## config.mk

```make
export PLATFORM = ihp-sg13g2
export DESIGN_NAME = bus_drvr_fifo
export DESIGN_NICKNAME = d
export VERILOG_FILES = /design/src/rtl/bus_drvr_fifo.sv
export SDC_FILE = /design/constraint.sdc
export NUM_CORES = 1
export LEC_CHECK = 0
export BUFFER_PORTS_ARGS = -buffer_cell sg13g2_buf_2
export CAP_MARGIN = 40
export CORE_MARGIN = 17
export CORE_UTILIZATION = 45
export DETAILED_ROUTE_END_ITERATION = 10
export GPL_TIMING_DRIVEN = 1
export PLACE_DENSITY = 0.67
export SYNTH_ARGS = -nofsm -noshare
export SYNTH_HDL_FRONTEND = slang
export SYNTH_SLANG_ARGS = --single-unit
```

## constraint.sdc

```tcl
create_clock -name clk -period 1.3 [get_ports clk]
set_input_delay 0.195 -clock clk [delete_from_list [all_inputs] [get_ports clk]]
set_output_delay 0.195 -clock clk [all_outputs]
set_load 0.02 [all_outputs]
```

## src/rtl/bus_drvr_fifo.sv

```systemverilog
// Per-terminal bus driver: TX and RX first-word-fall-through FIFOs
// with destination-ID filtering and saturating drop counters.
module bus_drvr_fifo #(
  parameter int pckg_sz   = 16,
  parameter int depth     = 8,
  parameter int ID_W      = 8,
  parameter int DRV_ID    = 0,
  parameter int FILTER_EN = 1,
  parameter int CNT_W     = 16
) (
  input  logic                         clk,
  input  logic                         reset,
  input  logic                         wr_en,
  input  logic [pckg_sz-1:0]           wr_data,
  output logic                         full,
  output logic                         pndng,
  output logic [pckg_sz-1:0]           D_pop,
  input  logic                         pop,
  input  logic                         push,
  input  logic [pckg_sz-1:0]           D_push,
  input  logic                         rd_en,
  output logic [pckg_sz-1:0]           rd_data,
  output logic                         rx_valid,
  output logic [$clog2(depth+1)-1:0]   tx_count,
  output logic [$clog2(depth+1)-1:0]   rx_count,
  output logic [CNT_W-1:0]             tx_drop_cnt,
  output logic [CNT_W-1:0]             rx_drop_cnt,
  output logic [CNT_W-1:0]             id_drop_cnt
);

  localparam int AW = $clog2(depth);
  localparam int CW = $clog2(depth+1);
  localparam logic [CW-1:0] FULL_C = CW'(depth);
  localparam logic [ID_W-1:0] MY_ID = ID_W'(DRV_ID);

  logic [pckg_sz-1:0] tx_mem [depth];
  logic [pckg_sz-1:0] rx_mem [depth];
  logic [AW-1:0] tx_wr_ptr, tx_rd_ptr;
  logic [AW-1:0] rx_wr_ptr, rx_rd_ptr;

  logic tx_wr, tx_rd, tx_drop;
  logic rx_wr, rx_rd, rx_drop, id_drop;
  logic rx_full, id_ok;
  logic [ID_W-1:0] rx_id;

  // Flags decode registered occupancy only
  assign full     = (tx_count == FULL_C);
  assign pndng    = (tx_count != '0);
  assign rx_full  = (rx_count == FULL_C);
  assign rx_valid = (rx_count != '0);

  assign D_pop   = pndng    ? tx_mem[tx_rd_ptr] : '0;
  assign rd_data = rx_valid ? rx_mem[rx_rd_ptr] : '0;

  // A pop frees the slot the same edge, so a write on full is taken
  assign tx_rd   = pop && pndng;
  assign tx_wr   = wr_en && (!full || pop);
  assign tx_drop = wr_en && full && !pop;

  // ID filter has priority over the fullness check
  assign rx_id   = D_push[pckg_sz-1 -: ID_W];
  assign id_ok   = (FILTER_EN == 0) || (rx_id == MY_ID) || (rx_id == '1);
  assign rx_rd   = rd_en && rx_valid;
  assign rx_wr   = push && id_ok && (!rx_full || rd_en);
  assign rx_drop = push && id_ok && rx_full && !rd_en;
  assign id_drop = push && !id_ok;

  // Packet storage; stores are suppressed while reset is asserted
  always_ff @(posedge clk) begin
    if (reset && tx_wr) tx_mem[tx_wr_ptr] <= wr_data;
    if (reset && rx_wr) rx_mem[rx_wr_ptr] <= D_push;
  end

  // TX pointers, occupancy and drop counter
  always_ff @(posedge clk) begin
    if (!reset) begin
      tx_wr_ptr   <= '0;
      tx_rd_ptr   <= '0;
      tx_count    <= '0;
      tx_drop_cnt <= '0;
    end else begin
      if (tx_wr) tx_wr_ptr <= tx_wr_ptr + 1'b1;
      if (tx_rd) tx_rd_ptr <= tx_rd_ptr + 1'b1;
      case ({tx_wr, tx_rd})
        2'b10:   tx_count <= tx_count + 1'b1;
        2'b01:   tx_count <= tx_count - 1'b1;
        default: tx_count <= tx_count;
      endcase
      if (tx_drop && tx_drop_cnt != '1)
        tx_drop_cnt <= tx_drop_cnt + 1'b1;
    end
  end

  // RX pointers, occupancy and both drop counters
  always_ff @(posedge clk) begin
    if (!reset) begin
      rx_wr_ptr   <= '0;
      rx_rd_ptr   <= '0;
      rx_count    <= '0;
      rx_drop_cnt <= '0;
      id_drop_cnt <= '0;
    end else begin
      if (rx_wr) rx_wr_ptr <= rx_wr_ptr + 1'b1;
      if (rx_rd) rx_rd_ptr <= rx_rd_ptr + 1'b1;
      case ({rx_wr, rx_rd})
        2'b10:   rx_count <= rx_count + 1'b1;
        2'b01:   rx_count <= rx_count - 1'b1;
        default: rx_count <= rx_count;
      endcase
      if (rx_drop && rx_drop_cnt != '1)
        rx_drop_cnt <= rx_drop_cnt + 1'b1;
      if (id_drop && id_drop_cnt != '1)
        id_drop_cnt <= id_drop_cnt + 1'b1;
    end
  end

endmodule

```

==> results of run 1 <==
[through the flow]
| stage | setup WS [ps] | instances | total power (W) | util [%] |
|---|---|---|---|---|
| 4_1_cts | -152 | 1924 | 0.0273 | 59.3 |
| 3_3_place_gp | -103 | 1839 | 0.0175 | 53.1 |
| 6_report | -143 | 1957 | 0.0276 | 61.7 |
| 3_5_place_dp | -161 | 1839 | 0.0175 | 53.1 |
| 2_1_floorplan | -94.5 | 1641 | 0.0166 | - |
| 5_1_grt | -219 | 1957 | 0.0283 | 61.7 |
[metal layers]
layer / vias up / global-route usage, %
Metal1: 5874 / -
Metal2: 4962 / 19.2
Metal3: 152 / 13.7
Metal4: 0 / 0.198
Metal5: - / 0
[registers in the layout (all words and copies together) (netlist names), named ones only]
signal,cells
tx_wr_ptr,3
tx_drop_cnt,16
id_drop_cnt,16
tx_mem,128
rx_wr_ptr,3
rx_count,4
tx_rd_ptr,3
rx_mem,128
rx_drop_cnt,16
rx_rd_ptr,3
tx_count,4
[worst paths after layout]
path / from / end / slack [ps] / cells after the start
max: tx_count[2] / tx_mem[2][3] / -140 / 9
min: wr_data[7] / tx_mem[7][7] / 120 / 2
max reg2reg: tx_count[2] / tx_mem[2][3] / -140 / 9
min reg2reg: rx_mem[2][15] / rx_mem[2][15] / 280 / 2
[placed cells by master, fill, tap and decap left out, types with 44 or more instances in the layout]
master	count
tiehi	330
dfrbpq_1	315
mux2_1	207
buf_2	127
buf_1	125
nand2_1	101
buf_8	100
buf_16	80
mux4_1	64
inv_1	46
o21ai_1	46
nor2_1	44
[layout make-up]
class / count / area share [%]
sequential: 330 / 41.7
clock buffer: 58 / 6.28
tie: 330 / 6.17
timing repair buffer: 389 / 15.0
multi-input combinational: 802 / 30.1
inverter: 48 / 0.739
[worst register-to-register path, delay by kind of cell (launching register included)]
| family | cells | stage delay, ps |
|---|---|---|
| buf+inv | 4 | 470 |
| mux | 1 | 160 |
| simple gates | 4 | 480 |
| flops | 1 | 190 |
[synthesized netlist by cell type, drive strengths merged (4+ instances only)]
library cell  instances  share of area, %
mux4                 64               8.5
mux2                207                13
and4                  9              0.46
or3                   9              0.40
dfrbpq              330                56
nor3                 20              0.68
inv                  48              0.91
nand2b               37               1.2
xor2                  9              0.46
nand3                29              0.92
or4                   7              0.36
xnor2                12              0.61
and2                 23              0.73
buf                 131               3.8
nand4                19              0.72
nand2               128               3.2
a21oi                56               1.8
o21ai                46               1.5
or2                   9              0.28
and3                 11              0.49
nor2b                11              0.37
nor2                 50               1.3
a21o                 10              0.44
a221oi                6              0.30
a22oi                 4              0.15
nand3b                8              0.35
nor4                 18              0.76
[timing repair]
| item | 4_1_cts | 5_1_grt |
|---|---|---|
| setup buffers | 27 | 37 |
| pin swaps | 22 | 51 |
| gates cloned | 0 | 0 |
| gates resized for setup | 147 | 137 |
| endpoints found under the setup margin | 63 | 282 |
[power by group through the flow]
| stage | registers (W) | logic (W) | clock network [W] |
|---|---|---|---|
| global route | 0.0149 | 0.00402 | 0.00946 |
| finish | 0.0148 | 0.00378 | 0.00898 |
| floorplan | 0.0148 | 0.00176 | 0 |
| detailed placement | 0.0149 | 0.00263 | 0 |
| global placement | 0.0149 | 0.00259 | 0 |
| CTS | 0.0148 | 0.00346 | 0.00909 |
[cells by family (layout without fill, tap and decap cells)]
family                 Yosys count  count (layout)  synth area share (%)
AND/OR/NAND/NOR                388             388                  12.2
other                            1             330                0.0253
flip-flops                     330             330                  56.3
multiplexers                   271             271                  21.6
buffers and inverters          179             495                  4.67
XOR/XNOR                        21              21                  1.06
AO/OA/AOI/OAI                  122             122                  4.12
==> results.md, run 1 <==
- Avg WL per Cell: 27.2 µm
- Largest net degree at the start of global routing: 9
- Critical path's top delay family: simple AND/OR/NAND/NOR gates
- Hold crit path type: in2reg
- Worst-path clk slew: 30 ps
- Multi-input gate area: 11700 µm²
- CTS Root Cell: buf_8
- Fin. Hold Viols: 0
- Fraction of layout cells with a size suffix above 1: 22.4%
- Ys flop type: dfrbpq_1
- RSZ-0062 raised after global routing: true
- Gate power share: 13.7%
- Metal2 Wirelength: 28800 µm
- Netlist Area Pre-Place: 28700 µm²
- Synthesis-to-layout area growth: 35.2%
- Initial core utilization: 45.7%
- Lkg Pwr: 1850 nW
- Gate Count Post-Synth: 1312
- Buffers & Inverters on Critical Path: 4
- Max Clk Rate: 693 MHz
- Post-route DRC: 0
- # Taps: 0
- Routed wl Metal3: 23400 µm
- Synth cell types: 37
- Via count: 10988
- #FFs+latches synth: 330
- P_int: 0.0227 W
- # diodes: 0
- Final worst-path setup slack: -143 ps
- WP data required: 1500 ps
- CP max-delay cell: nand3b_1
- Peak supply drop: 27.6 mV
- Post-route cell area: 38800 µm²
- CP endpoint kind: register
- Warnings, synthesis: 1
- Ports: 129
- PwrDens: 710 nW/µm²
- Row count: 66
- Final Skew: 17.8 ps
- Antenna violations before repair: 0
- Die height: 287 µm
- DIE AREA: 82100 µm²
- Post-DP HPWL: 38300 µm
- Dpl cell area: 33400 µm²
- Crit-path cells: buf_2, nor2_2, nand3b_1, nand3b_1, buf_2, nor4_2, buf_8, buf_16, mux2_1
- Sequential power share: 53.7%
- Violated checks: negative setup slack
- Setup-failing EPs final: 99
- Critical Path AT: 1640 ps
- Max-fanout violation count: 0
- Tcrit/Tclk final: 111%
- Tot GR Track Use: 8.15%
- Maximum Capacitance Violations: 0
- Die width: 287 µm
- IO Port Bufs: 128
- Avg Inst Size Synth: 21.9 µm²
- Worst slew pin tran: 236 ps
- Fill cell count: 2929
- GP Congestion: 0.501
- Hold WS: 120 ps
- Hold_buf cts: 0
- TritonCTS Buffers: 51
- Via density: 5.61
- H-tree Lvls: 3
- Metal4 wire len: 1040 µm
- Power share of the clock group: 32.6%
- Crit-path max FO: 8
- Core ar.: 62900 µm²
- TNS Setup: -7250 ps
- Register area share after synthesis: 56.3%
- Vias in the first global route: 11610
- TritonCTS clock tree: done
- Sinks on Clock Net: 330
- Sw Ratio: 17.7%
- First-pass GRT wire length: 79900 µm
- Detailed Routing Iterations Pass 1: 4
- Overall routed net length: 53200 µm
- Clock Path Buffers: 3
- WS Path Type: reg2reg
- Outcome: complete, but fails checks
- Psw: 0.00489 W
- Top sig layer: Metal4
- Worst-Skew Late Latency: 330 ps
- Max_slew headroom: 90.6%
- Number of nets in the layout: 1990
- 1st-iter DRT viols: 544
- Overflow after GRT: 0
- FF+latch area: 16200 µm²
- Crit path launch type: register
- ANT nets after route: 0
- Final min period: 1440 ps
- Slowest cell delay on critical path: 230 ps
- Max Slew Vio Count: 0
Note: power is estimated with default switching activity, not from simulation.
==> inputs of run 2 (changes only) <==
CELL_PAD_IN_SITES_DETAIL_PLACEMENT = 0   (was not set)
CELL_PAD_IN_SITES_GLOBAL_PLACEMENT = 1   (was not set)
PLACE_DENSITY = not set   (was 0.67)
PLACE_DENSITY_LB_ADDON = 0.1   (was not set)
REMOVE_ABC_BUFFERS = 1   (was not set)
==> results.md, run 2 (synthesis results as in run 1) <==
- Antenna violations before repair: 0
- Fin. Hold Viols: 0
- PnR Total Power: 0.0275 W
- WP data required: 1110 ps
- Overall routed net length: 50700 µm
- Ports: 129
- Maximum Capacitance Violations: 0
- Sinks on Clock Net: 330
- Vias in the first global route: 11626
- Reg-to-reg setup timing slack: -80 ps
- # Taps: 0
- Die width: 287 µm
- Metal2 usage: 18.4%
- Die height: 287 µm
- Worst-path clk slew: 30 ps
- Initial core utilization: 45.7%
- Via count: 10737
- Final Skew: 16.1 ps
- TNS Setup: -2560 ps
- Max-fanout violation count: 0
- WS Path Type: reg2out
- 1st-iter DRT viols: 460
- Commonest non-fill, non-tap cells in the layout: tiehi (330), dfrbpq_1 (316), mux2_1 (207), buf_2 (146), buf_1 (133)
- ANT nets after route: 0
- Gate power share: 13.4%
- Setup-failing EPs final: 36
- IO Port Bufs: 128
- CP max-delay cell: mux4_1
- Critical Path AT: 1210 ps
- Lkg Pwr: 1840 nW
- Peak supply drop: 16.9 mV
- Max_slew headroom: 89.6%
- Worst slew pin tran: 260 ps
- GP Congestion: 0.512
- Sequential power share: 53.8%
- Number of nets in the layout: 2003
- Violated checks: negative setup slack
- Avg WL per Cell: 25.7 µm
- Crit-path max FO: 6
- PwrDens: 717 nW/µm²
- Tot GR Track Use: 8.11%
- Row count: 66
- Post-DP HPWL: 37900 µm
- GR Layer Usage Metal4: 0%
- First-pass GRT wire length: 79700 µm
- Hold_buf cts: 0
- Max Clk Rate: 711 MHz
- Largest net degree at the start of global routing: 9
- GR Metal3 Demand/Resource: 14.4%
- Fraction of layout cells with a size suffix above 1: 21.3%
- Crit-path cells: buf_2, buf_8, mux4_1, nand2b_1, a21oi_2, buf_8
- TritonCTS clock tree: done
- Final worst-path setup slack: -107 ps
- Biggest regs: rx_mem: 128 flops, tx_mem: 128 flops
- DIE AREA: 82100 µm²
- Sw Ratio: 17.7%
- H-tree Lvls: 3
- Post-route DRC: 0
- Via density: 5.45
- Final min period: 1410 ps
- TritonCTS Buffers: 51
- Outcome: complete, but fails checks
- CP most frequent cell: buf_8
- # diodes: 0
- Crit path launch type: register
- Core Util, Final: 60.9%
- Max Slew Vio Count: 0
- Placement Setup Slack: -138 ps
- Core ar.: 62900 µm²
- P_int: 0.0226 W
- Hold crit path type: in2reg
- Most utilized layer in the global route result: Metal2
- Detailed Routing Iterations Pass 1: 4
- Overflow after GRT: 0
- RSZ-0062 raised after global routing: true
- Slowest cell delay on critical path: 240 ps
- Clock Path Buffers: 3
- Psw: 0.00487 W
- Tcrit/Tclk final: 108%
- CTS Root Cell: buf_8
- Commonest non-fill, non-tap cell in the layout: tiehi
- Worst-Skew Late Latency: 320 ps
- Synthesis-to-layout area growth: 33.4%
- Power share of the clock group: 32.7%
- CP endpoint kind: output pin
==> run 2: power by group through the flow <==
stage | Sequential, W | Combinational (W) | Clock (W)
final | 0.0148 | 0.00369 | 0.00899
after global routing | 0.0148 | 0.00398 | 0.00947
after floorplan | 0.0149 | 0.00152 | 0
after CTS | 0.0148 | 0.00340 | 0.00912
after detailed placement | 0.0149 | 0.00265 | 0
after global placement | 0.0149 | 0.00264 | 0
==> run 2: metal layers <==
metal / wire, µm / up-vias
Metal3: 24200 / 110
Metal4: 757 / 0
Metal1: - / 5913
Metal5: 0 / -
Metal2: 25800 / 4714
==> run 2: path summary, 6_finish.rpt <==
| kind | end | cells after the start | startpoint |
|---|---|---|---|
| worst max-delay path | D_pop[12] | 6 | register |
| worst min-delay path | tx_mem[6][10] | 2 | wr_data[10] |
| worst max register to register | tx_count[0] | 15 | tx_count[1] |
| worst min register to register | rx_mem[0][10] | 2 | rx_mem[0][10] |
==> run 2: cell type report <==
class | count | area [µm²]
Timing Repair Buffer | 402 | 5450
Multi-Input combinational cell | 802 | 11500
Clock buffer | 58 | 2430
Inverter | 48 | 287
Tie cell | 330 | 2400
Fill cell | 3085 | 24600
Sequential cell | 330 | 16200
==> run 2: stage by stage <==
step / std cells / hold slack (ps) / instance area [µm²]
after global routing: 1970 / 89.7 / 38300
after detailed placement: 1847 / 279 / 33500
after global placement: 1847 / 269 / 33500
after CTS: 1936 / 83.3 / 37200
after floorplan: 1510 / 260 / 30000
final: 1970 / 124 / 38300
==> run 2: repair_timing <==
item	in CTS	in global routing
endpoints found under the setup margin	63	270
setup buffers	31	36
pin swaps	27	51
resized for setup	127	98
==> run 2: worst max-delay path, delay by kind of cell (launching register included) <==
family	cells	cell delay, ps
flops	1	220
mux	1	240
buf+inv	3	280
compound gates	1	80
simple gates	1	60
==> inputs of run 3 (changes only) <==
BUFFER_PORTS_ARGS = -buffer_cell sg13g2_buf_1   (was -buffer_cell sg13g2_buf_2)
==> results.md, run 3 (synthesis results as in run 1) <==
- First-pass GRT wire length: 81100 µm
- PwrDens: 717 nW/µm²
- Slowest cell delay on critical path: 230 ps
- Maximum Capacitance Violations: 0
- Die width: 287 µm
- Outcome: complete, but fails checks
- Hold crit path type: in2reg
- Max-fanout violation count: 0
- Tot GR Track Use: 8.26%
- CP max-delay cell: mux4_1
- Max Slew Vio Count: 0
- Vias in the first global route: 11758
- Crit-path cells: buf_16, buf_16, mux4_1, nand2_2, a21oi_2, buf_2
- Setup-failing EPs final: 33
- Commonest non-fill, non-tap cells in the layout: tiehi (330), dfrbpq_1 (317), buf_1 (223), mux2_1 (207), nand2_1 (108)
- FF+latch area: 16200 µm²
- Fin. Hold Viols: 0
- Worst-path clk slew: 30 ps
- Overflow after GRT: 0
- Fraction of layout cells with a size suffix above 1: 16.5%
- Tcrit/Tclk final: 109%
- Final Skew: 12.4 ps
- Largest net degree at the start of global routing: 9
- 1st-iter DRT viols: 440
- Max_slew headroom: 89.3%
- Violated checks: negative setup slack
- WP data required: 1110 ps
- Final min period: 1420 ps
- H-tree Lvls: 3
- Clock Path Buffers: 3
- # Taps: 0
- Peak supply drop: 14.7 mV
- # diodes: 0
- Final worst-path setup slack: -118 ps
- Setup crit end: rd_data[13]
- DIE AREA: 82100 µm²
- Dpl cell area: 33500 µm²
- Avg WL per Cell: 26.6 µm
- Crit path launch type: register
- Core ar.: 62900 µm²
- CP endpoint kind: output pin
- Ports: 129
- Fill cell count: 3077
- Die height: 287 µm
- Lkg Pwr: 1840 nW
- Worst-Skew Late Latency: 330 ps
- Sinks on Clock Net: 330
- Multi-input gate area: 11600 µm²
- RSZ-0062 raised after global routing: true
- Row count: 66
- GP Congestion: 0.520
- Biggest regs: rx_mem: 128 flops, tx_mem: 128 flops
- Post-route cell area: 38100 µm²
- Overall routed net length: 52300 µm
- WS Path Type: reg2out
- Post-DP HPWL: 38500 µm
- Reg-to-reg endpoint: rx_mem[2][14]
- Crit Reg-Reg Startpoint: rx_count[1]
- Via density: 5.43
- Antenna violations before repair: 0
- R2R cell count: 8
- CP most frequent cell: buf_16
- Reg-to-reg setup timing slack: 10 ps
- Post-route DRC: 0
- Via count: 10661
- Final std cells w/o fill: 1962
- TritonCTS Buffers: 51
- Critical Path AT: 1220 ps
- Placed cell count: 1857
- Synthesis-to-layout area growth: 32.8%
- Worst slew pin tran: 269 ps
- Initial core utilization: 45.7%
- Crit-path max FO: 7
- Max Clk Rate: 705 MHz
- Number of nets in the layout: 1995
- ANT nets after route: 0
- IO Port Bufs: 128
- TritonCTS clock tree: done
- Commonest non-fill, non-tap cell in the layout: tiehi
- Detailed Routing Iterations Pass 1: 4
- CTS Root Cell: buf_8
==> run 3: cell types whose count changed in the layout (fill, tap and decap cells not counted), sizes merged <==
cell / delta
buf: -8
==> run 3: per-stage QoR <==
stage / setup slack, ps / hold slack, ps / utilization, % / TNS (ps) / power, W
floorplan: -1160 / 260 / - / -167920 / 0.0165
global placement: -164 / 270 / 53.2 / -16440 / 0.0174
detailed placement: -158 / 277 / 53.2 / -14910 / 0.0174
CTS: -164 / 124 / 59.1 / -4210 / 0.0271
global route: -219 / 129 / 60.6 / -8560 / 0.0282
finish: -118 / 164 / 60.6 / -2660 / 0.0273
==> run 3: how the worst min path moves through the flow <==
stage	from	to	cells after the start
6_report	wr_data[6]	tx_mem[4][6]	2
5_1_grt	wr_data[10]	tx_mem[3][10]	2
4_1_cts	wr_data[10]	tx_mem[3][10]	2
3_5_place_dp	rx_mem[0][15]	rx_mem[0][15]	2
3_3_place_gp	rx_mem[3][9]	rx_mem[3][9]	2
2_1_floorplan	rx_mem[6][14]	rx_mem[6][14]	2
==> run 3: timing repair <==
item,CTS,global route
cloned,0,0
pin swaps,28,32
gates resized for setup,161,98
endpoints found under the hold margin,0,0
setup buffers,24,25
hold buffers,0,0
setup endpoints to repair,67,240
==> run 3: layout make-up <==
class | instances | area share [%]
flip-flops and latches | 330 | 42.5
repair buffers | 394 | 13.7
tie cells | 330 | 6.28
inverters | 48 | 0.757
clock buffers | 58 | 6.39
multi-input cells | 802 | 30.3
==> run 3: worst max-delay path: cells and delay by family (launching register included) <==
kind	cells	cell delay [ps]
AND/OR/NAND/NOR	1	80
buffers and inverters	3	290
flip-flops	1	210
multiplexers	1	230
AO/OA/AOI/OAI	1	80
==> run 3: report_power, final <==
| group | internal, W | switching, W |
|---|---|---|
| registers | 0.0145 | 0.000258 |
| clock network | 0.00595 | 0.00305 |
| logic | 0.00201 | 0.00154 |
==> run 3: metal layers <==
| layer | up-vias | GRT usage [%] | routed length (µm) |
|---|---|---|---|
| Metal4 | 0 | 0 | 147 |
| Metal5 | - | 0 | 0 |
| Metal3 | 25 | 14.3 | 24200 |
| Metal2 | 4744 | 19.1 | 28000 |
| Metal1 | 5892 | - | - |
